## config.mk

```make
export PLATFORM = asap7
export DESIGN_NAME = mips_regfile_sb_flat
export DESIGN_NICKNAME = d
export VERILOG_FILES = /design/src/rtl/mips_rf_pkg.sv /design/src/rtl/mips_regfile_sb_if.sv /design/src/rtl/mips_rf_scoreboard.sv /design/src/rtl/mips_regfile_sb.sv /design/src/flat_wrapper.sv
export SDC_FILE = /design/constraint.sdc
export NUM_CORES = 2
export LEC_CHECK = 0
export ABC_AREA = 1
export BUFFER_PORTS_ARGS = -buffer_cell BUFx2_ASAP7_75t_R
export CAP_MARGIN = 5
export CORE_MARGIN = 1.2
export CORE_UTILIZATION = 50
export CORNER = BC
export CTS_BUF_LIST = BUFx2_ASAP7_75t_R BUFx4_ASAP7_75t_R BUFx8_ASAP7_75t_R
export DETAILED_ROUTE_END_ITERATION = 8
export PLACE_DENSITY = 0.68
export SETUP_SLACK_MARGIN = 40.0
export SYNTH_ARGS = -nofsm -noshare
export SYNTH_HDL_FRONTEND = slang
export SYNTH_SLANG_ARGS = --single-unit
```

## constraint.sdc

```tcl
# times in ps, capacitances in fF
create_clock -name clk -period 910 [get_ports clk]
set_input_delay 182 -clock clk [delete_from_list [all_inputs] [get_ports clk]]
set_output_delay 182 -clock clk [all_outputs]
set_load 0.5 [all_outputs]
```

## src/rtl/mips_rf_pkg.sv

```systemverilog
// Shared defaults and typedefs for the MIPS register file with busy scoreboard.
package mips_rf_pkg;

    localparam int DEF_DATA_W = 32;
    localparam int DEF_ADDR_W = 5;

    typedef logic [DEF_DATA_W-1:0] reg_data_t;
    typedef logic [DEF_ADDR_W-1:0] reg_addr_t;

endpackage

```

## src/rtl/mips_regfile_sb_if.sv

```systemverilog
// Decode/writeback bus of the register file: read ports, write port, issue port, busy status.
interface mips_regfile_sb_if
    import mips_rf_pkg::*;
#(
    parameter int DATA_W = DEF_DATA_W,
    parameter int ADDR_W = DEF_ADDR_W
);

    logic [ADDR_W-1:0] readRegister1;
    logic [ADDR_W-1:0] readRegister2;
    logic [DATA_W-1:0] readData1;
    logic [DATA_W-1:0] readData2;
    logic              busy1;
    logic              busy2;
    logic              we;
    logic [ADDR_W-1:0] writeRegister;
    logic [DATA_W-1:0] writeData;
    logic              issueValid;
    logic [ADDR_W-1:0] issueRegister;
    logic [ADDR_W:0]   pendingCount;

    modport master (
        output readRegister1, readRegister2, we, writeRegister, writeData,
               issueValid, issueRegister,
        input  readData1, readData2, busy1, busy2, pendingCount
    );

    modport slave (
        input  readRegister1, readRegister2, we, writeRegister, writeData,
               issueValid, issueRegister,
        output readData1, readData2, busy1, busy2, pendingCount
    );

endinterface

```

## src/rtl/mips_rf_scoreboard.sv

```systemverilog
// Per-register busy bits for multi-cycle producers, plus a running count of busy registers.
module mips_rf_scoreboard
    import mips_rf_pkg::*;
#(
    parameter int ADDR_W = DEF_ADDR_W
) (
    input  logic                   clk,
    input  logic                   rst,
    input  logic                   setEn,
    input  logic [ADDR_W-1:0]      setRegister,
    input  logic                   clrEn,
    input  logic [ADDR_W-1:0]      clrRegister,
    output logic [2**ADDR_W-1:0]   busy,
    output logic [ADDR_W:0]        pendingCount
);

    localparam int NREGS = 2**ADDR_W;

    logic [NREGS-1:0] busyNext;
    logic [ADDR_W:0]  countNext;
    logic             setsNew;
    logic             clearsOld;

    // NOTE: every signal driven here gets a default before any branch, so no latch is inferred.
    always_comb begin
        busyNext = busy;
        // Set is applied after clear: a newer producer owns the register over a retiring one.
        if (clrEn) busyNext[clrRegister] = 1'b0;
        if (setEn) busyNext[setRegister] = 1'b1;

        setsNew   = setEn && !busy[setRegister];
        clearsOld = clrEn && busy[clrRegister] && !(setEn && setRegister == clrRegister);

        countNext = pendingCount;
        if (setsNew && !clearsOld) begin
            countNext = pendingCount + 1'b1;
        end else if (clearsOld && !setsNew) begin
            countNext = pendingCount - 1'b1;
        end
    end

    // NOTE: state registers use non-blocking assignments so all flops update from pre-edge values.
    always_ff @(posedge clk) begin
        if (rst) begin
            busy         <= '0;
            pendingCount <= '0;
        end else begin
            busy         <= busyNext;
            pendingCount <= countNext;
        end
    end

endmodule

```

## src/rtl/mips_regfile_sb.sv

```systemverilog
// MIPS register file: two bypassed combinational read ports, one write port,
// optional hardwired zero register and a busy scoreboard for stall logic.
module mips_regfile_sb
    import mips_rf_pkg::*;
#(
    parameter int DATA_W   = DEF_DATA_W,
    parameter int ADDR_W   = DEF_ADDR_W,
    parameter bit ZERO_REG = 1'b1
) (
    input  logic               clk,
    input  logic               rst,
    mips_regfile_sb_if.slave   bus
);

    localparam int NREGS = 2**ADDR_W;

    logic [DATA_W-1:0] regs [NREGS];
    logic [NREGS-1:0]  busyVec;
    logic              writeEn;
    logic              issueEn;
    logic              hit1;
    logic              hit2;
    logic              mask1;
    logic              mask2;

    assign writeEn = bus.we && !(ZERO_REG && bus.writeRegister == '0);
    assign issueEn = bus.issueValid && !(ZERO_REG && bus.issueRegister == '0);

    // NOTE: the array is cleared on reset because software may read a register before writing it.
    always_ff @(posedge clk) begin
        if (rst) begin
            for (int i = 0; i < NREGS; i++) begin
                regs[i] <= '0;
            end
        end else if (writeEn) begin
            regs[bus.writeRegister] <= bus.writeData;
        end
    end

    mips_rf_scoreboard #(
        .ADDR_W(ADDR_W)
    ) u_scoreboard (
        .clk         (clk),
        .rst         (rst),
        .setEn       (issueEn),
        .setRegister (bus.issueRegister),
        .clrEn       (writeEn),
        .clrRegister (bus.writeRegister),
        .busy        (busyVec),
        .pendingCount(bus.pendingCount)
    );

    // A same-cycle writeback both forwards its data and resolves the hazard.
    assign hit1  = bus.we && bus.writeRegister == bus.readRegister1;
    assign hit2  = bus.we && bus.writeRegister == bus.readRegister2;
    assign mask1 = rst || (ZERO_REG && bus.readRegister1 == '0);
    assign mask2 = rst || (ZERO_REG && bus.readRegister2 == '0);

    always_comb begin
        bus.readData1 = regs[bus.readRegister1];
        bus.busy1     = busyVec[bus.readRegister1];
        if (hit1) begin
            bus.readData1 = bus.writeData;
            bus.busy1     = 1'b0;
        end
        if (mask1) begin
            bus.readData1 = '0;
            bus.busy1     = 1'b0;
        end
    end

    always_comb begin
        bus.readData2 = regs[bus.readRegister2];
        bus.busy2     = busyVec[bus.readRegister2];
        if (hit2) begin
            bus.readData2 = bus.writeData;
            bus.busy2     = 1'b0;
        end
        if (mask2) begin
            bus.readData2 = '0;
            bus.busy2     = 1'b0;
        end
    end

endmodule

```

## src/flat_wrapper.sv

```systemverilog
// flat-port wrapper written by rule: the top's interface ports become plain ports
module mips_regfile_sb_flat import mips_rf_pkg::*;
#(
    parameter int DATA_W   = DEF_DATA_W,
    parameter int ADDR_W   = DEF_ADDR_W,
    parameter bit ZERO_REG = 1'b1
)
  (clk, rst, bus_readRegister1, bus_readRegister2, bus_we, bus_writeRegister, bus_writeData, bus_issueValid, bus_issueRegister, bus_readData1, bus_readData2, bus_busy1, bus_busy2, bus_pendingCount);
  mips_regfile_sb_if #(.DATA_W(DATA_W), .ADDR_W(ADDR_W)) bus_i ();
  input  logic clk;
  input  logic rst;
  input wire logic [$bits(bus_i.readRegister1)-1:0] bus_readRegister1;
  input wire logic [$bits(bus_i.readRegister2)-1:0] bus_readRegister2;
  input wire logic [$bits(bus_i.we)-1:0] bus_we;
  input wire logic [$bits(bus_i.writeRegister)-1:0] bus_writeRegister;
  input wire logic [$bits(bus_i.writeData)-1:0] bus_writeData;
  input wire logic [$bits(bus_i.issueValid)-1:0] bus_issueValid;
  input wire logic [$bits(bus_i.issueRegister)-1:0] bus_issueRegister;
  output wire logic [$bits(bus_i.readData1)-1:0] bus_readData1;
  output wire logic [$bits(bus_i.readData2)-1:0] bus_readData2;
  output wire logic [$bits(bus_i.busy1)-1:0] bus_busy1;
  output wire logic [$bits(bus_i.busy2)-1:0] bus_busy2;
  output wire logic [$bits(bus_i.pendingCount)-1:0] bus_pendingCount;
  assign bus_i.readRegister1 = bus_readRegister1;
  assign bus_i.readRegister2 = bus_readRegister2;
  assign bus_i.we = bus_we;
  assign bus_i.writeRegister = bus_writeRegister;
  assign bus_i.writeData = bus_writeData;
  assign bus_i.issueValid = bus_issueValid;
  assign bus_i.issueRegister = bus_issueRegister;
  assign bus_readData1 = bus_i.readData1;
  assign bus_readData2 = bus_i.readData2;
  assign bus_busy1 = bus_i.busy1;
  assign bus_busy2 = bus_i.busy2;
  assign bus_pendingCount = bus_i.pendingCount;
  mips_regfile_sb #(.DATA_W(DATA_W), .ADDR_W(ADDR_W), .ZERO_REG(ZERO_REG)) u_core (.clk(clk), .rst(rst), .bus(bus_i));
endmodule
```

**After elaboration in Yosys (flattened, before gate mapping)**

Memory sizes are Yosys's and may differ from the RTL's.
Cells that the tools add are included.

- Word-level logic and storage cells: 75
- ROM bits: 0
- Bits of input ports: 56
- Output and inout bits: 72
- Memories: 1
- RAM bits: 1024
- Latch bits: 0
- Flip-flop bits (word level): 38

- Divide/modulo/power cells: 0
- Eq/ne operators: 3
- Multiply operators: 0
- Mux-type cells: 32
- Shifts and indexed selects: 0
- Order comparisons: 6
- Reductions and logical operators: 26
- $add $sub $neg: 2
- Bitwise operators: 3

Memory list:

| memory | words | bits a word | read ports | clocked after memory_dff | write ports | line | text |
|---|---|---|---|---|---|---|---|
| u_core.regs | 32 | 32 | 2 | 0 | 32 | mips_regfile_sb.sv:17 | `logic [DATA_W-1:0] regs [NREGS];` |

Operator list:

| kind | count |
|---|---|
| 2-to-1 mux 32 bit | 7 |
| bitwise AND 32 bit | 1 |
| NOT 32 bit | 1 |
| bitwise OR 32 bit | 1 |
| OR reduction 32 bit | 1 |
| less-than comparator 5 x 6 -> 1 bit, second input constant | 4 |
| binary-select mux 1 bit (select 5 bit) | 4 |
| logical NOT 5 bit | 4 |
| 2-to-1 mux 1 bit | 16 |
| == test 5 bit | 3 |
| logical AND 1 bit | 12 |
| 2-to-1 mux 6 bit | 2 |
| demux 1 bit (select 5 bit) | 2 |
| >= comparator 5 x 1 -> 1 bit, second input constant | 2 |
| adder 6 x 1 -> 6 bit, second input constant | 1 |
| logical NOT 1 bit | 6 |
| subtractor 6 x 1 -> 6 bit, second input constant | 1 |
| 2-to-1 mux 5 bit | 1 |
| logical OR 1 bit | 2 |
| nonzero test 2 bit | 1 |

**Longest topological paths before layout**

- Depth after elaboration: 9
- Gate-level depth with buffers: 16
- Gate-level depth less buffers: 15

**Modules after synthesis**

A second synthesis with hierarchy kept.

- Cells, all modules: 7049
- Area total of the unflattened synthesis: 926.384 um^2

By module, submodules not included:

| module | cells each | sequential area each (um^2) | area an instance (um^2) | times used |
|---|---|---|---|---|
| mips_regfile_sb | 6564 | 289.267 | 872.598 | 1 |
| mips_rf_scoreboard | 485 | 11.081 | 53.786 | 1 |

**Worst setup path after synthesis**

No wires, ideal clock.

- Path kind: input to output
- Start point: input port bus_writeRegister[1]
- End point: output port bus_readData2[8]
- Arrival: 373.9 ps
- Path slack: 354.1 ps
- Cell stages on the path: 9
- Path buffers: 2
- Data required time: 728.0 ps
- Path through: BUFx4f BUFx2 XOR2x2 OR5x1 AND2x2 INVx1 AO21x1 AO21x1 OAI21x1

- Longest elaborated chain between the ends: 4

RTL lines:

| what | line | text |
|---|---|---|
| from (decl) | flat_wrapper.sv:15 | `input wire logic [$bits(bus_i.writeRegister)-1:0] bus_writeRegister;` |
| == test 5 bit | mips_regfile_sb.sv:55 | `assign hit2 = bus.we && bus.writeRegister == bus.readRegister2;` |
| logical AND 1 bit | mips_regfile_sb.sv:55 |  |
| 2-to-1 mux 32 bit | mips_regfile_sb.sv:75 | `if (hit2) begin` |
| 2-to-1 mux 32 bit | mips_regfile_sb.sv:79 | `if (mask2) begin` |
| to (decl) | flat_wrapper.sv:20 | `output wire logic [$bits(bus_i.readData2)-1:0] bus_readData2;` |

No other way between the ends.

**Worst setup path after layout**

- Start point: input port bus_readRegister1[0]
- End point: output port bus_readData1[22]

- Longest elaborated chain between the ends: 4
- Elaborated cells between the ends (all ways): 7

RTL lines:

| what | line | text |
|---|---|---|
| from (decl) | flat_wrapper.sv:12 | `input wire logic [$bits(bus_i.readRegister1)-1:0] bus_readRegister1;` |
| parallel branches: the longest is 3 deep, another holds memory (32 x 32 bit) | - |  |
| 2-to-1 mux 32 bit * | mips_regfile_sb.sv:66 | `if (mask1) begin` |
| to (decl) | flat_wrapper.sv:19 | `output wire logic [$bits(bus_i.readData1)-1:0] bus_readData1;` |

Every way passes the cells marked *.

==> impl_metrics.env <==
export IMPL_status="complete, but fails checks"
export IMPL_path_clk_slew_ps=12
export IMPL_post_route_min_period_ps=853
export IMPL_grt_pass1_wl_um=42000
export IMPL_power_frac_clock=0.395
export IMPL_htree_levels=3
export IMPL_rrSetupSlack_ps=623
export IMPL_drt_wl_total_um=31200
export IMPL_hold_end="u_core.regs[1][18]"
export IMPL_clock_path_buffers=3
export IMPL_crit_arrival_ps=671
export IMPL_seqPwrFrac=0.448
export IMPL_place_gp_congestion=0.597
export IMPL_grt_overflow_total=0
export IMPL_slew_headroom=-0.00899
export IMPL_finalSetupTns_ps=0
export IMPL_cp_required_ps=728
export IMPL_synth_cells=6942
export IMPL_worstSetupStartpoint="bus_readRegister1[0]"
export IMPL_m4WireLength_um=6230
export IMPL_rows=152
export IMPL_syn_avg_cell_area_um2=0.123
export IMPL_max_cap_violations=0
export IMPL_vias=73300
export IMPL_grt_max_degree=127
export IMPL_die_w_um=43.7
export IMPL_path_max_fanout=72
export IMPL_core_area_um2=1690
export IMPL_numCtsBuffers=120
export IMPL_cts_hold_buf=0
export IMPL_start_util=0.504
export IMPL_drc=0
export IMPL_p_per_area_nw_per_um2=4500
export IMPL_p_total_uw=3880
export IMPL_antenna_cells=0
export IMPL_min_from="u_core.regs[1][18]"
export IMPL_crit_path_top_delay_cell="INVx1"
export IMPL_reg2reg_depth=13
export IMPL_design_die_area_um2=1910
export IMPL_tightest_slew_ps=323
export IMPL_p_leak_uw=0.507
export IMPL_setup_violations=0
export IMPL_pwr_share_comb=0.158
export IMPL_m3_length_um=14400
export IMPL_layout_drive_gt1_share=0.238
export IMPL_synth_nets=6999
export IMPL_ys_async_sr_fraction=0
export IMPL_grt_use_total=0.187
export IMPL_synth_top_area_frac=0.352
export IMPL_yosys_warnings=1
export IMPL_hold_viol=0
export IMPL_crit_family="buffers and inverters"
export IMPL_skew_ps=3.15
export IMPL_ant_nets=0
export IMPL_holdPathStages=2
export IMPL_min_path_type="register to register"
export IMPL_area_growth_pct=1.26
export IMPL_crit_type="input port to output port"
export IMPL_path_buf_inv=4
export IMPL_synth_top_area_cell="DFFHQNx1"
export IMPL_synthDistinctLibCells=41
export IMPL_internal_power_uw=2840
export IMPL_io_pins=128
export IMPL_final_nets=6619
export IMPL_drtIter0Drc=1960
export IMPL_synth_flop_cell="DFFHQNx1"
export IMPL_via_per_inst=10.4
export IMPL_setup_ws_ps=57.4
export IMPL_synth_area_um2=852
export IMPL_worstReg2RegStart="u_core.u_scoreboard.busy[2]"
export IMPL_synth_top_cells_by_area="DFFHQNx1, AO22x1, OA21x2"
export IMPL_fp_dieH_um=43.7
export IMPL_wl_per_cell_um=4.43
export IMPL_root_buffer="BUFx8"
export IMPL_post_cts_resized=0
export IMPL_r2r_end="u_core.u_scoreboard.pendingCount[4]"
export IMPL_synth_common_cells="INVx1, DFFHQNx1, OA21x2, AO22x1, BUFx2"
export IMPL_cpPeakStageDelay_ps=118
export IMPL_tritoncts="built"
export IMPL_yosysMostFrequentCell="INVx1"
export IMPL_drtPass1Iterations=5
export IMPL_p_sw_frac=0.270
export IMPL_rsz0062_at_grt="false"
export IMPL_place_ws_ps=110
export IMPL_crit_chain="BUFx8 > INVx3 > NOR2x1 > OR4x1 > NOR2x2 > INVx1 > OA211x2 > BUFx2"
export IMPL_ys_ff_latch=1029
export IMPL_cts_setup_buffers=0
export IMPL_cts_sinks=1029
export IMPL_io_buffers=127
export IMPL_p_sw_uw=1050
export IMPL_maxSlewViolCount=7
export IMPL_clock_fmax_ghz=1.17
export IMPL_worstSkewPairLatency_ps=85
export IMPL_cp_start_kind="input port"
export IMPL_ys_seq_area_frac=0.352
export IMPL_m2_length_um=9330
export IMPL_ir_worst_vdd_uv=1960
export IMPL_crit_path_end_kind="output port"
export IMPL_violations="max-slew violations"
export IMPL_hpwlAfterDp_um=16000
export IMPL_grt_pass1_vias=60100
export IMPL_period_share=0.937
## worst register-to-register path, delay by kind of cell (launching register included)
kind	cells	stage delay (ps)
buf+inv	1	11
simple gates	6	114
fa+ha+maj	1	24
flops	1	56
xor+xnor	1	19
compound gates	4	55
## registers in the layout, summed over array words and instances, names as in the netlist
signal	cells
u_core.u_scoreboard.busy	31
u_core.u_scoreboard.pendingCount	6
u_core.regs	992
## layout make-up
class | instances | area (um2)
flip-flops and latches | 1029 | 300
repair buffers | 236 | 20.9
multi-input cells | 4054 | 449
clock buffers | 196 | 30.9
clock inverters | 23 | 1.62
fillers | 8734 | 828
inverters | 1121 | 49.5
well taps | 381 | 11.1
## worst max path at each step
stage | end | slack, ps | cells after the start
floorplan | bus_readData2[8] | 354 | 9
global placement | bus_busy1 | 110 | 8
detailed placement | bus_busy1 | 110 | 8
CTS | bus_busy1 | 110 | 8
global route | bus_readData1[22] | 69 | 8
finish | bus_readData1[22] | 57 | 8
## stage by stage
stage | cell area [um2] | hold WS [ps] | cells | util
final | 863 | 44.7 | 7040 | 0.510
after global routing | 863 | 45.9 | 7040 | 0.510
after CTS | 863 | 44.4 | 7040 | 0.510
after detailed placement | 831 | 44.0 | 6821 | 0.491
after global placement | 831 | 43.3 | 6821 | 0.491
after floorplan | 852 | 42.6 | 6942 | -
## power by group through the flow
stage | Sequential [uW] | Clock [uW] | Combinational, uW
after floorplan | 1790 | 0 | 473
after global placement | 1790 | 0 | 586
after detailed placement | 1790 | 0 | 587
after CTS | 1740 | 1510 | 588
after global routing | 1740 | 1570 | 615
final | 1740 | 1530 | 613
## cells by family (layout without fill, tap and decap cells)
family,count (synthesis),count (layout),share of synthesized area
adder cells (fa/ha/maj),1,1,0.000239
buffers and inverters,1859,1576,0.121
AO/OA/AOI/OAI,3379,3379,0.454
flip-flops,1029,1029,0.352
XOR/XNOR,19,19,0.00359
AND/OR/NAND/NOR,655,655,0.0686
## cell usage in the layout (no fill, tap or decap), drive strengths merged, types with 4 or more instances in the layout
master	count
OR2	5
OR3	14
AO21	650
DFFHQN	1029
XNOR2	4
OAI21	134
AOI221	46
AO22	889
BUF	432
OA21	899
OAI22	21
XOR2	15
AND3	62
AND2	18
AOI21	121
AO221	242
AND4	4
NOR2	164
INV	1144
OA211	153
OA22	5
NAND3	9
NAND2	371
OR4	4
AO32	217
## per-layer routing
layer,global-route usage,part of all wire
M7,0.0000868,0.000096
M6,0.000322,0.0017
M5,0.0464,0.039
M4,0.0922,0.20
M3,0.371,0.46
M2,0.407,0.30
Power figures use the tool's default switching activity.
